===== config.mk =====
export PLATFORM = asap7
export DESIGN_NAME = gl_cmd_fetch
export DESIGN_NICKNAME = d
export VERILOG_FILES = /design/src/rtl/gl_cmd_fetch.sv
export SDC_FILE = /design/constraint.sdc
export NUM_CORES = 1
export LEC_CHECK = 0
export ABC_AREA = 1
export ABC_CLOCK_PERIOD_IN_PS = 350
export BUFFER_PORTS_ARGS = -buffer_cell BUFx2_ASAP7_75t_R
export CORE_UTILIZATION = 35
export CORNER = BC
export CTS_CLUSTER_SIZE = 10
export DETAILED_ROUTE_END_ITERATION = 8
export GPL_TIMING_DRIVEN = 0
export PLACE_DENSITY = 0.75
export SYNTH_ARGS = -nofsm -noshare
export SYNTH_HDL_FRONTEND = slang
export SYNTH_SLANG_ARGS = --single-unit

===== constraint.sdc =====
# times in ps, capacitances in fF
create_clock -name clk -period 350 [get_ports clk]
set_clock_uncertainty 10 [all_clocks]
set_input_delay 35 -clock clk [delete_from_list [all_inputs] [get_ports clk]]
set_output_delay 35 -clock clk [all_outputs]
set_load 2 [all_outputs]

===== src/rtl/gl_cmd_fetch.sv =====
// GL command fetch/parse stage: walks the command stream in the instruction BRAM and
// emits each command as a header beat followed by payload beats of up to four words.
module gl_cmd_fetch #(
  parameter int unsigned START_ADDR  = 0,
  parameter int unsigned MEM_DEPTH   = 45,
  parameter int unsigned MAX_PAYLOAD = 16
) (
  input  logic         clk,
  input  logic         rst_n,
  input  logic         start,
  output logic [31:0]  addr1,
  output logic [31:0]  addr2,
  input  logic [31:0]  read0,
  input  logic [31:0]  read1,
  input  logic [31:0]  read2,
  input  logic [31:0]  read3,
  input  logic [31:0]  read4,
  output logic         cmd_valid,
  input  logic         cmd_ready,
  output logic         cmd_first,
  output logic         cmd_last,
  output logic [7:0]   cmd_opcode,
  output logic [7:0]   cmd_imm,
  output logic [7:0]   cmd_len,
  output logic [127:0] cmd_data,
  output logic [2:0]   cmd_cnt,
  output logic         busy,
  output logic         done,
  output logic         err
);

  localparam logic [31:0] START_W = 32'(START_ADDR);
  localparam logic [31:0] DEPTH_W = 32'(MEM_DEPTH);
  localparam logic [32:0] DEPTH_X = 33'(MEM_DEPTH);
  localparam logic [7:0]  MAXP_W  = 8'(MAX_PAYLOAD);
  localparam logic [7:0]  OP_FLUSH = 8'h05;

  typedef enum logic [2:0] {IDLE, HDR, PAY, HALT, ERR} state_t;

  state_t      state, state_nxt;
  logic [31:0] pc, pc_nxt;
  logic [7:0]  remain, remain_nxt;
  logic [7:0]  op_q, op_nxt;
  logic [7:0]  len_q, len_nxt;

  logic [7:0]   hdr_len;
  logic [32:0]  hdr_end;
  logic         hdr_fault;
  logic [2:0]   pay_cnt;
  logic [127:0] pay_data;
  logic         unused_hdr;

  assign unused_hdr = ^read0[30:16];

  // Header decode; the 33-bit end address keeps pc+len from wrapping past the depth check.
  assign hdr_len   = read0[31] ? read0[15:8] : 8'd0;
  assign hdr_end   = {1'b0, pc} + {25'd0, hdr_len};
  assign hdr_fault = (pc >= DEPTH_W) || (hdr_len > MAXP_W) || (hdr_end >= DEPTH_X);

  assign pay_cnt  = (remain > 8'd3) ? 3'd4 : remain[2:0];
  assign pay_data = {(pay_cnt >= 3'd1) ? read1 : 32'd0,
                     (pay_cnt >= 3'd2) ? read2 : 32'd0,
                     (pay_cnt >= 3'd3) ? read3 : 32'd0,
                     (pay_cnt >= 3'd4) ? read4 : 32'd0};

  assign addr1 = pc;

  always_ff @(posedge clk or negedge rst_n) begin
    if (!rst_n) begin
      state  <= IDLE;
      pc     <= START_W;
      remain <= 8'd0;
      op_q   <= 8'd0;
      len_q  <= 8'd0;
    end else begin
      state  <= state_nxt;
      pc     <= pc_nxt;
      remain <= remain_nxt;
      op_q   <= op_nxt;
      len_q  <= len_nxt;
    end
  end

  always_comb begin
    state_nxt  = state;
    pc_nxt     = pc;
    remain_nxt = remain;
    op_nxt     = op_q;
    len_nxt    = len_q;
    addr2      = 32'd0;
    cmd_valid  = 1'b0;
    cmd_first  = 1'b0;
    cmd_last   = 1'b0;
    cmd_opcode = 8'd0;
    cmd_imm    = 8'd0;
    cmd_len    = 8'd0;
    cmd_data   = 128'd0;
    cmd_cnt    = 3'd0;
    busy       = 1'b0;
    done       = 1'b0;
    err        = 1'b0;
    case (state)
      IDLE: begin
        if (start) begin
          state_nxt = HDR;
          pc_nxt    = START_W;
        end
      end
      HDR: begin
        busy = 1'b1;
        if (hdr_fault) begin
          state_nxt = ERR;
        end else begin
          cmd_valid  = 1'b1;
          cmd_first  = 1'b1;
          cmd_last   = (hdr_len == 8'd0);
          cmd_opcode = read0[7:0];
          cmd_imm    = read0[31] ? 8'd0 : read0[15:8];
          cmd_len    = hdr_len;
          if (cmd_ready) begin
            op_nxt  = read0[7:0];
            len_nxt = hdr_len;
            pc_nxt  = pc + 32'd1;
            if (hdr_len != 8'd0) begin
              remain_nxt = hdr_len;
              state_nxt  = PAY;
            end else if (read0[7:0] == OP_FLUSH) begin
              state_nxt = HALT;
            end
          end
        end
      end
      PAY: begin
        busy       = 1'b1;
        addr2      = pc;
        cmd_valid  = 1'b1;
        cmd_last   = (remain <= 8'd4);
        cmd_opcode = op_q;
        cmd_len    = len_q;
        cmd_cnt    = pay_cnt;
        cmd_data   = pay_data;
        if (cmd_ready) begin
          pc_nxt     = pc + 32'(pay_cnt);
          remain_nxt = remain - 8'(pay_cnt);
          if (remain <= 8'd4) state_nxt = HDR;
        end
      end
      HALT: begin
        done = 1'b1;
        if (start) begin
          state_nxt = HDR;
          pc_nxt    = START_W;
        end
      end
      ERR: begin
        err = 1'b1;
        if (start) begin
          state_nxt = HDR;
          pc_nxt    = START_W;
        end
      end
      default: state_nxt = IDLE;
    endcase
  end

endmodule


==> impl_results.md, run 1 <==
* Fin crit period at 375 ps
* Setup TNS at -354 ps
* H-Tree Depth at 3
* Fillers at 1366
* Nets at 1426
* Max_cap viols at 0
* HP Class: in -> reg
* Vias at 9440
* Most frequent CP cell: INVx1
* Seq/Total Area, Yosys at 0.257
* CP required at 305 ps
* WHS Endpoint: op_q[2]
* Status: finished, violations left
* Critical path's slowest cell: DFFASRHQNx1
* FF-to-FF End: addr1[30]
* Lkg Pwr at 79.4 nW
* Die area at 316 sq um
* Post-Syn Instances at 784
* Count of state elements after synthesis at 59
* Worst-path clk slew at 17 ps
* CTS Root Cell: BUFx4
* Bufs and invs on worst path at 7
* CP delay by family, top: buffers and inverters
* Max VDD drop at 0.00657 V
* Initial Util at 0.354
* Commonest cells post-synth: AND3x1 (206), NOR2x1 (92), INVx1 (88)
* Max-slew violation count at 0
* Diodes inserted at 0
* TritonRoute pass-1 iters at 4
* Commonest register cell after synthesis: DFFASRHQNx1
* Worst Max-Slew Pin Slew at 212 ps
* Final count of hold timing violations at 0
* Mapped Avg Cell Area at 0.111 sq um
* Worst Slack Setup Final at -25.4 ps
* Area contributors post-synth: DFFASRHQNx1 (26%), AND3x1 (21%), NOR2x1 (9.2%)
* CP Cell Sequence: INVx2 > AND3x1 > INVx2 > FAx1 > INVx1 > XOR2x2 > NAND2x1 > NOR2x1 > INVx1 > OAI21x1 > INVx1 > OAI21x1 > NOR2x1 > BUFx3 > AND3x1 > AO21x1 > BUFx3
* Vias in the first global route at 8572
* CP Launch Type: flip-flop
* Total CTS buffers at 9
* RSZ-0062 raised after global routing: yes
* Post-DP HPWL at 2.83 mm
* Yosys cell types at 34
* Setup WS pre-CTS at -49.0 ps
* Critical path capture point type: output port
* Port bufs at 372
* Core ar. at 246 sq um
* CTS tree: done
* Clock Path Buffers at 2
* GRT Total Usage at 0.126
* Final Cycle Share at 1.07
* Post-Route WL at 3.45 mm
* Wire length per cell at 2.50 um
* Clock Latency Late Sink at 47 ps
* Gpl congestion at 0.630
* Register area at 22.4 sq um
* Fmax at 2660 MHz
* Failing checks: negative setup slack
* Synth Warn # at 1
* Most common cell in the synthesized netlist: AND3x1
* Share of cells above drive strength 1 at 0.449
* First-pass GRT wire length at 4.98 mm
* DRC at 0
* Pwr/cell area at 16000 nW/um^2
* Area of the multi-input gates at 57.7 sq um
* Largest net degree at the start of global routing at 60
* Clock sinks at 59
* Worst Hold Launch: read0[2]
* Max incr delay on CP at 46 ps
* GRT overflow at 0
* Io pins at 389
* Final setup violation count at 22
* Die width at 17.8 um
* Via density at 6.84
* Crit-path max FO at 3
* R2r setup slk at 0.6 ps
* Antenna-violating nets left at 0
* Worst Path Arrival at 330 ps
* Hold path cells at 3
* Critical path class: reg -> out
* Register-to-Register Path Depth at 19
* Relative slew slack at 0.337
* Final Core Density at 0.519
* Area Growth Syn to Fin at 46.6%
* Asr flop ratio synth at 1.00
* Top cell type's share of synthesized area at 0.257
* Die Ht at 17.8 um
* Synth area leader: DFFASRHQNx1
* Launching point of the worst reg2reg path: addr1[0]
* Cell Area, Synth at 87.1 sq um
* Placement Rows at 58
* DR iter-0 viols at 209
==> layout make-up <==
class | count | share of cell area
Multi-Input combinational cell | 575 | 0.452
Timing Repair Buffer | 406 | 0.242
Sequential cell | 59 | 0.175
Inverter | 96 | 0.0352
Buffer | 53 | 0.0345
Tap cell | 116 | 0.0265
Tie cell | 59 | 0.0202
Clock buffer | 12 | 0.0122
Clock inverter | 3 | 0.00183
Timing Repair inverter | 1 | 0.000913
==> what timing repair did <==
action,in CTS,in global routing
setup endpoints to repair,83,70
hold buffers,0,2
pin swaps,16,10
resized for setup,48,31
endpoints found under the hold margin,0,4
gates cloned,3,0
setup buffers,28,2
==> stage by stage <==
step / instances / hold WS (ps) / area, sq um / power [mW]
4_1_cts: 1376 / 0.256 / 126 / 1.98
2_1_floorplan: 842 / 8.10 / 89.7 / 1.32
3_3_place_gp: 1330 / 31.7 / 120 / 1.60
5_1_grt: 1380 / 0.605 / 128 / 2.11
3_5_place_dp: 1330 / 31.9 / 120 / 1.61
6_report: 1380 / 3.22 / 128 / 2.05
==> worst min-delay path, stage by stage <==
cell and delay [ps]:
BUFx2 12, AND3x1 12, AO21x1 14
==> worst max-delay path by stage <==
stage,cells past startpoint,start,endpoint
6_report,17,addr1[0],cmd_len[0]
5_1_grt,17,addr1[0],cmd_len[4]
4_1_cts,17,addr1[0],cmd_len[0]
3_5_place_dp,19,read0[31],cmd_len[4]
3_3_place_gp,19,read0[31],cmd_len[4]
2_1_floorplan,16,addr1[0],addr1[7]
==> routing by layer <==
metal  up-vias  routed length (um)  global-route usage
M4         174                 529              0.0547
M3         884                1570               0.240
M2        4873                1120               0.271
M7           -                   0                   0
M6           0                   0                   0
M1        3509                   -                   -
M5           0                 235              0.0540
==> power breakdown <==
part / total (mW) / internal [mW] / switching, mW
combinational: 1.50 / 0.609 / 0.888
sequential: 0.331 / 0.271 / 0.0602
clock: 0.217 / 0.117 / 0.100
total: 2.05 / 0.997 / 1.05
==> state kept, by name, summed over array words and instances (netlist names) <==
signal	flops
addr1	32
op_q	8
len_q	8
remain	8
state	3
==> cell usage in the layout, fill, tap and decap left out, types with 6 or more instances in the layout <==
| cell | instances |
|---|---|
| AOI21x1 | 18 |
| INVx2 | 9 |
| OA21x2 | 6 |
| NAND3x1 | 8 |
| NAND2x2 | 12 |
| BUFx6f | 14 |
| NAND2x1 | 51 |
| DFFASRHQNx1 | 59 |
| BUFx3 | 44 |
| AND4x1 | 10 |
| BUFx2 | 398 |
| NOR2x1 | 79 |
| AO21x1 | 73 |
| TIEHIx1 | 59 |
| AND2x2 | 12 |
| AND5x1 | 9 |
| INVx1 | 84 |
| BUFx4 | 9 |
| OAI21x1 | 24 |
| XOR2x2 | 26 |
| AND3x1 | 206 |
| NOR2x2 | 17 |
==> cell families (layout without fill, tap and decap cells) <==
kind of cell	Yosys count	after routing	share of synthesized area
other cells	1	59	0.000502
flops	59	59	0.257
fa+ha+maj	2	2	0.00469
compound gates	131	131	0.152
buf+inv	149	571	0.0967
simple gates	414	414	0.438
xor+xnor	28	28	0.0515
Power figures use the tool's default switching activity.
==> run 2, diff against run 1 <==
--- a/config.mk
+++ b/config.mk
@@ -8,6 +8,7 @@
 export ABC_AREA = 1
 export ABC_CLOCK_PERIOD_IN_PS = 350
 export BUFFER_PORTS_ARGS = -buffer_cell BUFx2_ASAP7_75t_R
+export CORE_ASPECT_RATIO = 1.1
 export CORE_UTILIZATION = 35
 export CORNER = BC
 export CTS_CLUSTER_SIZE = 10
==> run 2 against run 1 <==
Net effect: wire length fell by 4.8%; sequential share of layout area rose by 0.090 points; design area fell by 0.51%; the run still ends with negative setup slack unresolved; critical endpoint unchanged; clock power rose by 6%; core utilization rose by 0.35 points; combinational power fell by 3%; die area barely moved; total power fell by 1.7%; largest power group unchanged; critical path type unchanged.
==> impl_results.md, run 2 (synthesis gave the netlist of run 1 again) <==
* Status: finished, violations left
* Failing checks: negative setup slack
* Vias at 9462 (+0.23%)
* Most frequent cells in the layout: BUFx2 (395), AND3x1 (206), NOR2x1 (89), INVx1 (83), AO21x1 (73)
* Worst Setup SP: addr1[0]
* Wire length per cell at 2.37 um (-5.2%)
* Largest net degree at the start of global routing at 60 (unchanged)
* Diodes inserted at 0 (unchanged)
* Gpl congestion at 0.600 (-4.8%)
* DRC at 0 (unchanged)
* Register area at 22.4 sq um (unchanged)
* Critical Path End: cmd_len[0]
* Area of the multi-input gates at 56.9 sq um (-1.5%)
* Relative slew slack at 0.333 (-0.00351)
* Antenna-violating nets left at 0 (unchanged)
* Busiest grt layer: M2
* Die width at 17.0 um (-4.1%)
* Fmax at 2700 MHz (+1.2%)
* Critical path's slowest cell: DFFASRHQNx1
* CP required at 305 ps (about the same)
* Port bufs at 372 (unchanged)
* Initial Util at 0.358 (+0.00420)
* Post-DP HPWL at 2.68 mm (-5.3%)
* TritonRoute pass-1 iters at 4 (unchanged)
* Clock Path Buffers at 2 (unchanged)
* Launching point of the worst reg2reg path: addr1[0]
* Commonest non-fill, non-tap cell in the layout: BUFx2
* Max-slew violation count at 0 (unchanged)
* Routed length on M3 at 1.50 mm (-4.6%)
* Worst Slack Setup Final at -20.9 ps (+4.44 ps)
* Critical path class: reg -> out
* CP Cell Sequence: INVx2 > AND3x1 > INVx2 > FAx1 > INVx1 > XOR2x2 > NAND2x1 > NOR2x1 > INVx1 > OAI21x1 > INVx1 > OAI21x1 > NOR2x1 > BUFx3 > AND3x1 > AO21x1 > BUFx3
* Max VDD drop at 0.00638 V (-2.8%)
* CTS Root Cell: BUFx4
* Max FFs per register at 32 (unchanged)
* M2 wire length at 996 um (-11%)
* GRT overflow at 0 (unchanged)
* Worst-path clk slew at 15 ps (-2 ps)
* Io pins at 389 (unchanged)
* Max incr delay on CP at 47 ps (about the same)
* CTS tree: done
* Setup TNS at -279 ps (+75.4 ps)
* First-pass GRT wire length at 4.71 mm (-5.4%)
* Nets at 1426 (unchanged)
* Worst Path Arrival at 326 ps (-4 ps)
* R2r setup slk at 3 ps (+2 ps)
* CP delay by family, top: buffers and inverters
* GR Util M3 at 0.233 (-0.00657)
* Most frequent CP cell: INVx1
* Final count of hold timing violations at 0 (unchanged)
* Placement Rows at 60 (+3.4%)
* FF-to-FF End: addr1[31]
* Core ar. at 243 sq um (-1.2%)
* Final setup violation count at 23 (+4.5%)
* Cell count along the critical path at 17 (unchanged)
* Area Growth Syn to Fin at 45.8%
* Critical path capture point type: output port
* Vias in the first global route at 8584 (+0.14%)
* Post-Route WL at 3.28 mm (-4.8%)
* CP Launch Type: flip-flop
* Lkg Pwr at 78.9 nW (-0.64%)
* Max_cap viols at 0 (unchanged)
* Fillers at 1317 (-3.6%)
* M2 usage at 0.249 (-0.0220)
* Die Ht at 18.5 um (+4.3%)
* Via density at 6.83 (-0.13%)
* Crit-path max FO at 3 (unchanged)
* M4 usage at 0.0495 (-0.00516)
* Final Core Density at 0.522 (+0.00346)
* H-Tree Depth at 3 (unchanged)
* Bufs and invs on worst path at 7 (unchanged)
* Die area at 316 sq um (about the same)
* Clock Latency Late Sink at 47 ps (about the same)
* Final Cycle Share at 1.06 (-0.0127)
* M4 wire len at 562 um (+6.2%)
* Worst Max-Slew Pin Slew at 213 ps (+1.12 ps)
* Total CTS buffers at 9 (unchanged)
* GRT Total Usage at 0.119 (-0.00656)
* Register-to-Register Path Depth at 19 (unchanged)
* DR iter-0 viols at 197 (-5.7%)
* RSZ-0062 raised after global routing: yes
* HP Class: in -> reg
* Fin crit period at 371 ps (-4.44 ps)
* Pwr/cell area at 15800 nW/um^2 (-1.2%)
* Share of cells above drive strength 1 at 0.437 (-0.0122)
* Clock sinks at 59 (unchanged)
-- run 2: tightest hold or removal path: stages --
cell and delay [ps]:
BUFx2 12, AND3x1 12, AO21x1 14
-- run 2: how the worst min path moves through the flow --
stage,from,end,slack [ps],depth (start not counted)
6_report,read0[0],op_q[0],4,3
5_1_grt,read0[0],op_q[0],2,3
4_1_cts,read0[0],op_q[0],2,3
3_5_place_dp,len_q[5],len_q[5],32,1
3_3_place_gp,len_q[5],len_q[5],32,1
2_1_floorplan,rst_n,addr1[0],8,0
-- run 2: where the power goes --
group	leakage (nW)	switching (mW)	internal (mW)	total [mW]
Sequential	6.19	0.0604	0.272	0.332
Combinational	71.1	0.855	0.593	1.45
Clock	1.58	0.0953	0.136	0.231
Total	78.9	1.01	1.00	2.01
-- run 2: through the flow --
step | total power [mW] | setup slack, ps | hold WS [ps] | instance area, sq um | std cells
floorplan | 1.32 | -0.0605 | 8.10 | 89.7 | 842
global route | 2.08 | -31.8 | 1.57 | 127 | 1385
detailed placement | 1.61 | -47.6 | 31.9 | 120 | 1334
CTS | 1.94 | -24.0 | 1.56 | 126 | 1376
global placement | 1.61 | -47.8 | 31.6 | 120 | 1334
finish | 2.01 | -20.9 | 3.97 | 127 | 1385
-- run 2: per-layer routing --
| layer | vias to the layer above | part of all wire |
|---|---|---|
| M1 | 3511 | - |
| M2 | 4882 | 0.30 |
| M3 | 886 | 0.46 |
| M4 | 181 | 0.17 |
| M5 | 2 | 0.069 |
| M6 | 0 | 0 |
| M7 | - | 0 |
-- run 2: cell type report --
type / instances / share of cell area
Inverter: 96 / 0.0349
Clock buffer: 16 / 0.0154
Timing Repair Buffer: 405 / 0.243
Buffer: 53 / 0.0348
Tap cell: 120 / 0.0275
Tie cell: 59 / 0.0203
Sequential cell: 59 / 0.176
Multi-Input combinational cell: 576 / 0.448
Timing Repair inverter: 1 / 0.000459
-- run 2: repair_timing --
| item | in CTS | in global routing |
|---|---|---|
| gates resized for setup | 44 | 19 |
| hold endpoints to repair | 1 | 0 |
| setup endpoints to repair | 83 | 93 |
| cloned | 2 | 3 |
| hold buffers | 1 | 0 |
| setup buffers | 23 | 6 |
| pin swaps | 17 | 10 |
==> run 3, diff against run 2 <==
--- a/config.mk
+++ b/config.mk
@@ -11,9 +11,10 @@
 export CORE_ASPECT_RATIO = 1.1
 export CORE_UTILIZATION = 35
 export CORNER = BC
-export CTS_CLUSTER_SIZE = 10
+export CTS_BUF_LIST = BUFx4_ASAP7_75t_R
 export DETAILED_ROUTE_END_ITERATION = 8
 export GPL_TIMING_DRIVEN = 0
+export MAX_ROUTING_LAYER = M5
 export PLACE_DENSITY = 0.75
 export SYNTH_ARGS = -nofsm -noshare
 export SYNTH_HDL_FRONTEND = slang
==> run 3 against run 2 <==
Net effect: the flow still finishes with violations (negative setup slack); die area did not move; total power fell by 5.2%; non-clock buffer count fell by 2; first-iteration DRC count fell by 23%; hold slack improved by 0.27 ps; global-route usage rose by 3.5 points; clock-buffer cell count fell by 4; core utilization fell by 0.55 points; maximum frequency rose by 0.28%; clock power fell by 21%; sequential share of layout area rose by 0.19 points; worst setup slack improved by 1.1 ps; critical endpoint unchanged; largest power group unchanged.
==> impl_results.md, run 3 (synthesis gave the netlist of run 1 again) <==
* Status: finished, violations left
* Failing checks: negative setup slack
* Critical path's slowest cell: DFFASRHQNx1
* H-Tree Depth at 3 (unchanged)
* HP Class: in -> reg
* Vias in the first global route at 8542 (-0.49%)
* CP Launch Type: flip-flop
* CTS Root Cell: BUFx4
* Worst Path Arrival at 325 ps (about the same)
* Final count of hold timing violations at 0 (unchanged)
* Largest net degree at the start of global routing at 60 (unchanged)
* Sw Share at 0.517 (+0.0141)
* Critical path class: reg -> out
* Max VDD drop at 0.00660 V (+3.4%)
* Commonest non-fill, non-tap cell in the layout: BUFx2
* Non-filler instance count after layout at 1381 (-0.29%)
* Port bufs at 372 (unchanged)
* Lkg Pwr at 77.6 nW (-1.6%)
* DR iter-0 viols at 151 (-23%)
* CP Cell Sequence: INVx2 > AND3x1 > INVx2 > FAx1 > INVx1 > XOR2x2 > NAND2x1 > NOR2x1 > INVx1 > OAI21x1 > INVx1 > OAI21x1 > NOR2x1 > BUFx3 > AND3x1 > AO21x1 > BUFx3
* Hold path cells at 3 (unchanged)
* Vias at 9388 (-0.78%)
* Logic pwr share at 0.731 (+0.011)
* Nets at 1422 (-0.28%)
* Internal power at 0.921 mW (-7.9%)
* Sequential share of power at 0.174 (+0.009)
* Die width at 17.0 um (unchanged)
* Worst Hold Launch: read0[0]
* Placement Rows at 60 (unchanged)
* Crit-path max FO at 3 (unchanged)
* Register-to-Register Path Depth at 18 (-1)
* FF-to-FF End: addr1[30]
* CTS tree: done
* Final Core Density at 0.517 (-0.00552)
* Via density at 6.80 (-0.49%)
* Most frequent cells in the layout: BUFx2 (392), AND3x1 (206), NOR2x1 (91), INVx1 (84), AO21x1 (73)
* GRT overflow at 0 (unchanged)
* Die area at 316 sq um (unchanged)
* Total CTS buffers at 9 (unchanged)
* First-pass GRT wire length at 4.68 mm (-0.51%)
* Pwr/cell area at 15200 nW/um^2 (-4.2%)
* Share of cells above drive strength 1 at 0.433 (-0.00416)
* Worst-path clk slew at 15 ps (about the same)
* Fin crit period at 370 ps (-1.05 ps)
* TritonRoute pass-1 iters at 4 (unchanged)
* Die Ht at 18.5 um (unchanged)
* Final Cycle Share at 1.06 (-0.00301)
* Gpl congestion at 0.657 (+9.5%)
* Area Growth Syn to Fin at 44.3%
* Post-Place Cells at 1334 (unchanged)
* GRT Total Usage at 0.154 (+0.0350)
* Initial Util at 0.358 (unchanged)
* Launching point of the worst reg2reg path: addr1[0]
* Max incr delay on CP at 46 ps (about the same)
* Clock Path Buffers at 2 (unchanged)
* Clock Latency Late Sink at 47 ps (about the same)
* RSZ-0062 raised after global routing: yes
* Post-DP HPWL at 2.68 mm (unchanged)
* Clock sinks at 59 (unchanged)
* DRC at 0 (unchanged)
* Max FFs per register at 32 (unchanged)
* Wire length per cell at 2.35 um (-0.96%)
* Most frequent CP cell: INVx1
* Relative slew slack at 0.325 (-0.00823)
* WHS Endpoint: op_q[0]
* Post-Route WL at 3.24 mm (-1.2%)
* Fmax at 2700 MHz (+0.28%)
* Antenna-violating nets left at 0 (unchanged)
* Final setup violation count at 23 (unchanged)
* CP required at 305 ps (about the same)
* Fillers at 1324 (+0.53%)
* Max-slew violation count at 0 (unchanged)
* R2r setup slk at 9 ps (+6 ps)
* Clk pwr share at 0.095 (-0.020)
* Worst Max-Slew Pin Slew at 216 ps (+2.63 ps)
* Core ar. at 243 sq um (unchanged)
* Net Switching at 0.985 mW (-2.5%)
* Io pins at 389 (unchanged)
* Worst Slack Setup Final at -19.9 ps (+1.05 ps)
* Max_cap viols at 0 (unchanged)
* Diodes inserted at 0 (unchanged)
* Critical path capture point type: output port
run 3: changes by cell type in the layout (fill, tap and decap cells not counted):
cell	change
BUFx12	-2
BUFx2	-3
BUFx3	+3
BUFx4	+3
BUFx4f	+1
BUFx6f	-6
BUFx8	-2
INVx1	+1
INVx2	+2
INVx3	+1
INVx4	-1
NOR2x1	+2
NOR2x2	-3
run 3: worst max path at each step:
| stage | startpoint | cells past startpoint | endpoint | slack, ps |
|---|---|---|---|---|
| floorplan | addr1[0] | 16 | addr1[7] | -0.06 |
| finish | addr1[0] | 17 | cmd_len[0] | -20 |
| global placement | read0[31] | 18 | addr1[21] | -48 |
| CTS | addr1[0] | 17 | cmd_len[0] | -24 |
| global route | addr1[0] | 17 | cmd_len[2] | -32 |
| detailed placement | read0[31] | 17 | addr1[14] | -48 |
run 3: metrics by stage:
stage	cell area [sq um]	setup slack, ps	setup TNS (ps)	hold slack, ps	total power [mW]
2_1_floorplan	89.7	-0.0605	-0.0605	8.10	1.32
3_3_place_gp	120	-48.0	-2992	31.6	1.61
3_5_place_dp	120	-47.7	-2975	31.9	1.61
4_1_cts	125	-23.6	-344	2.44	1.87
5_1_grt	126	-32.4	-518	1.77	1.98
6_report	126	-19.9	-242	4.24	1.91
run 3: repair_timing:
action	in CTS	in global routing
pin swaps	11	7
gates cloned	1	1
endpoints found under the setup margin	83	93
gates resized for setup	40	11
hold buffers	1	0
setup buffers	24	5
hold endpoints to repair	1	0
run 3: metal layers:
| layer | part of all wire | GRT usage | wire length (um) |
|---|---|---|---|
| M2 | 0.32 | 0.251 | 1040 |
| M3 | 0.46 | 0.237 | 1490 |
| M4 | 0.16 | 0.0445 | 510 |
| M5 | 0.062 | 0.0476 | 200 |
| M6 | 0 | - | 0 |
| M7 | 0 | - | 0 |
run 3: critical path, delay by kind of cell (launching register included):
kind | cells | cell delay (ps)
simple gates | 5 | 62
fa+ha+maj | 1 | 20
xor+xnor | 1 | 27
compound gates | 3 | 42
buf+inv | 7 | 79
flops | 1 | 46
run 3: power by group through the flow:
stage / logic (mW) / clock network, mW / registers (mW)
finish: 1.39 / 0.182 / 0.332
global route: 1.45 / 0.193 / 0.336
global placement: 1.26 / 0 / 0.341
CTS: 1.35 / 0.183 / 0.331
detailed placement: 1.27 / 0 / 0.343
floorplan: 0.986 / 0 / 0.335
run 3: final cells by class:
type	count	area (sq um)	area share
well taps	120	3.50	0.0278
tie cells	59	2.58	0.0205
plain buffers	52	4.24	0.0338
clock inverters	4	0.233	0.00186
multi-input cells	575	56.6	0.450
flip-flops and latches	59	22.4	0.178
inverters	96	4.40	0.0350
clock buffers	12	1.22	0.00974
repair buffers	404	30.5	0.243
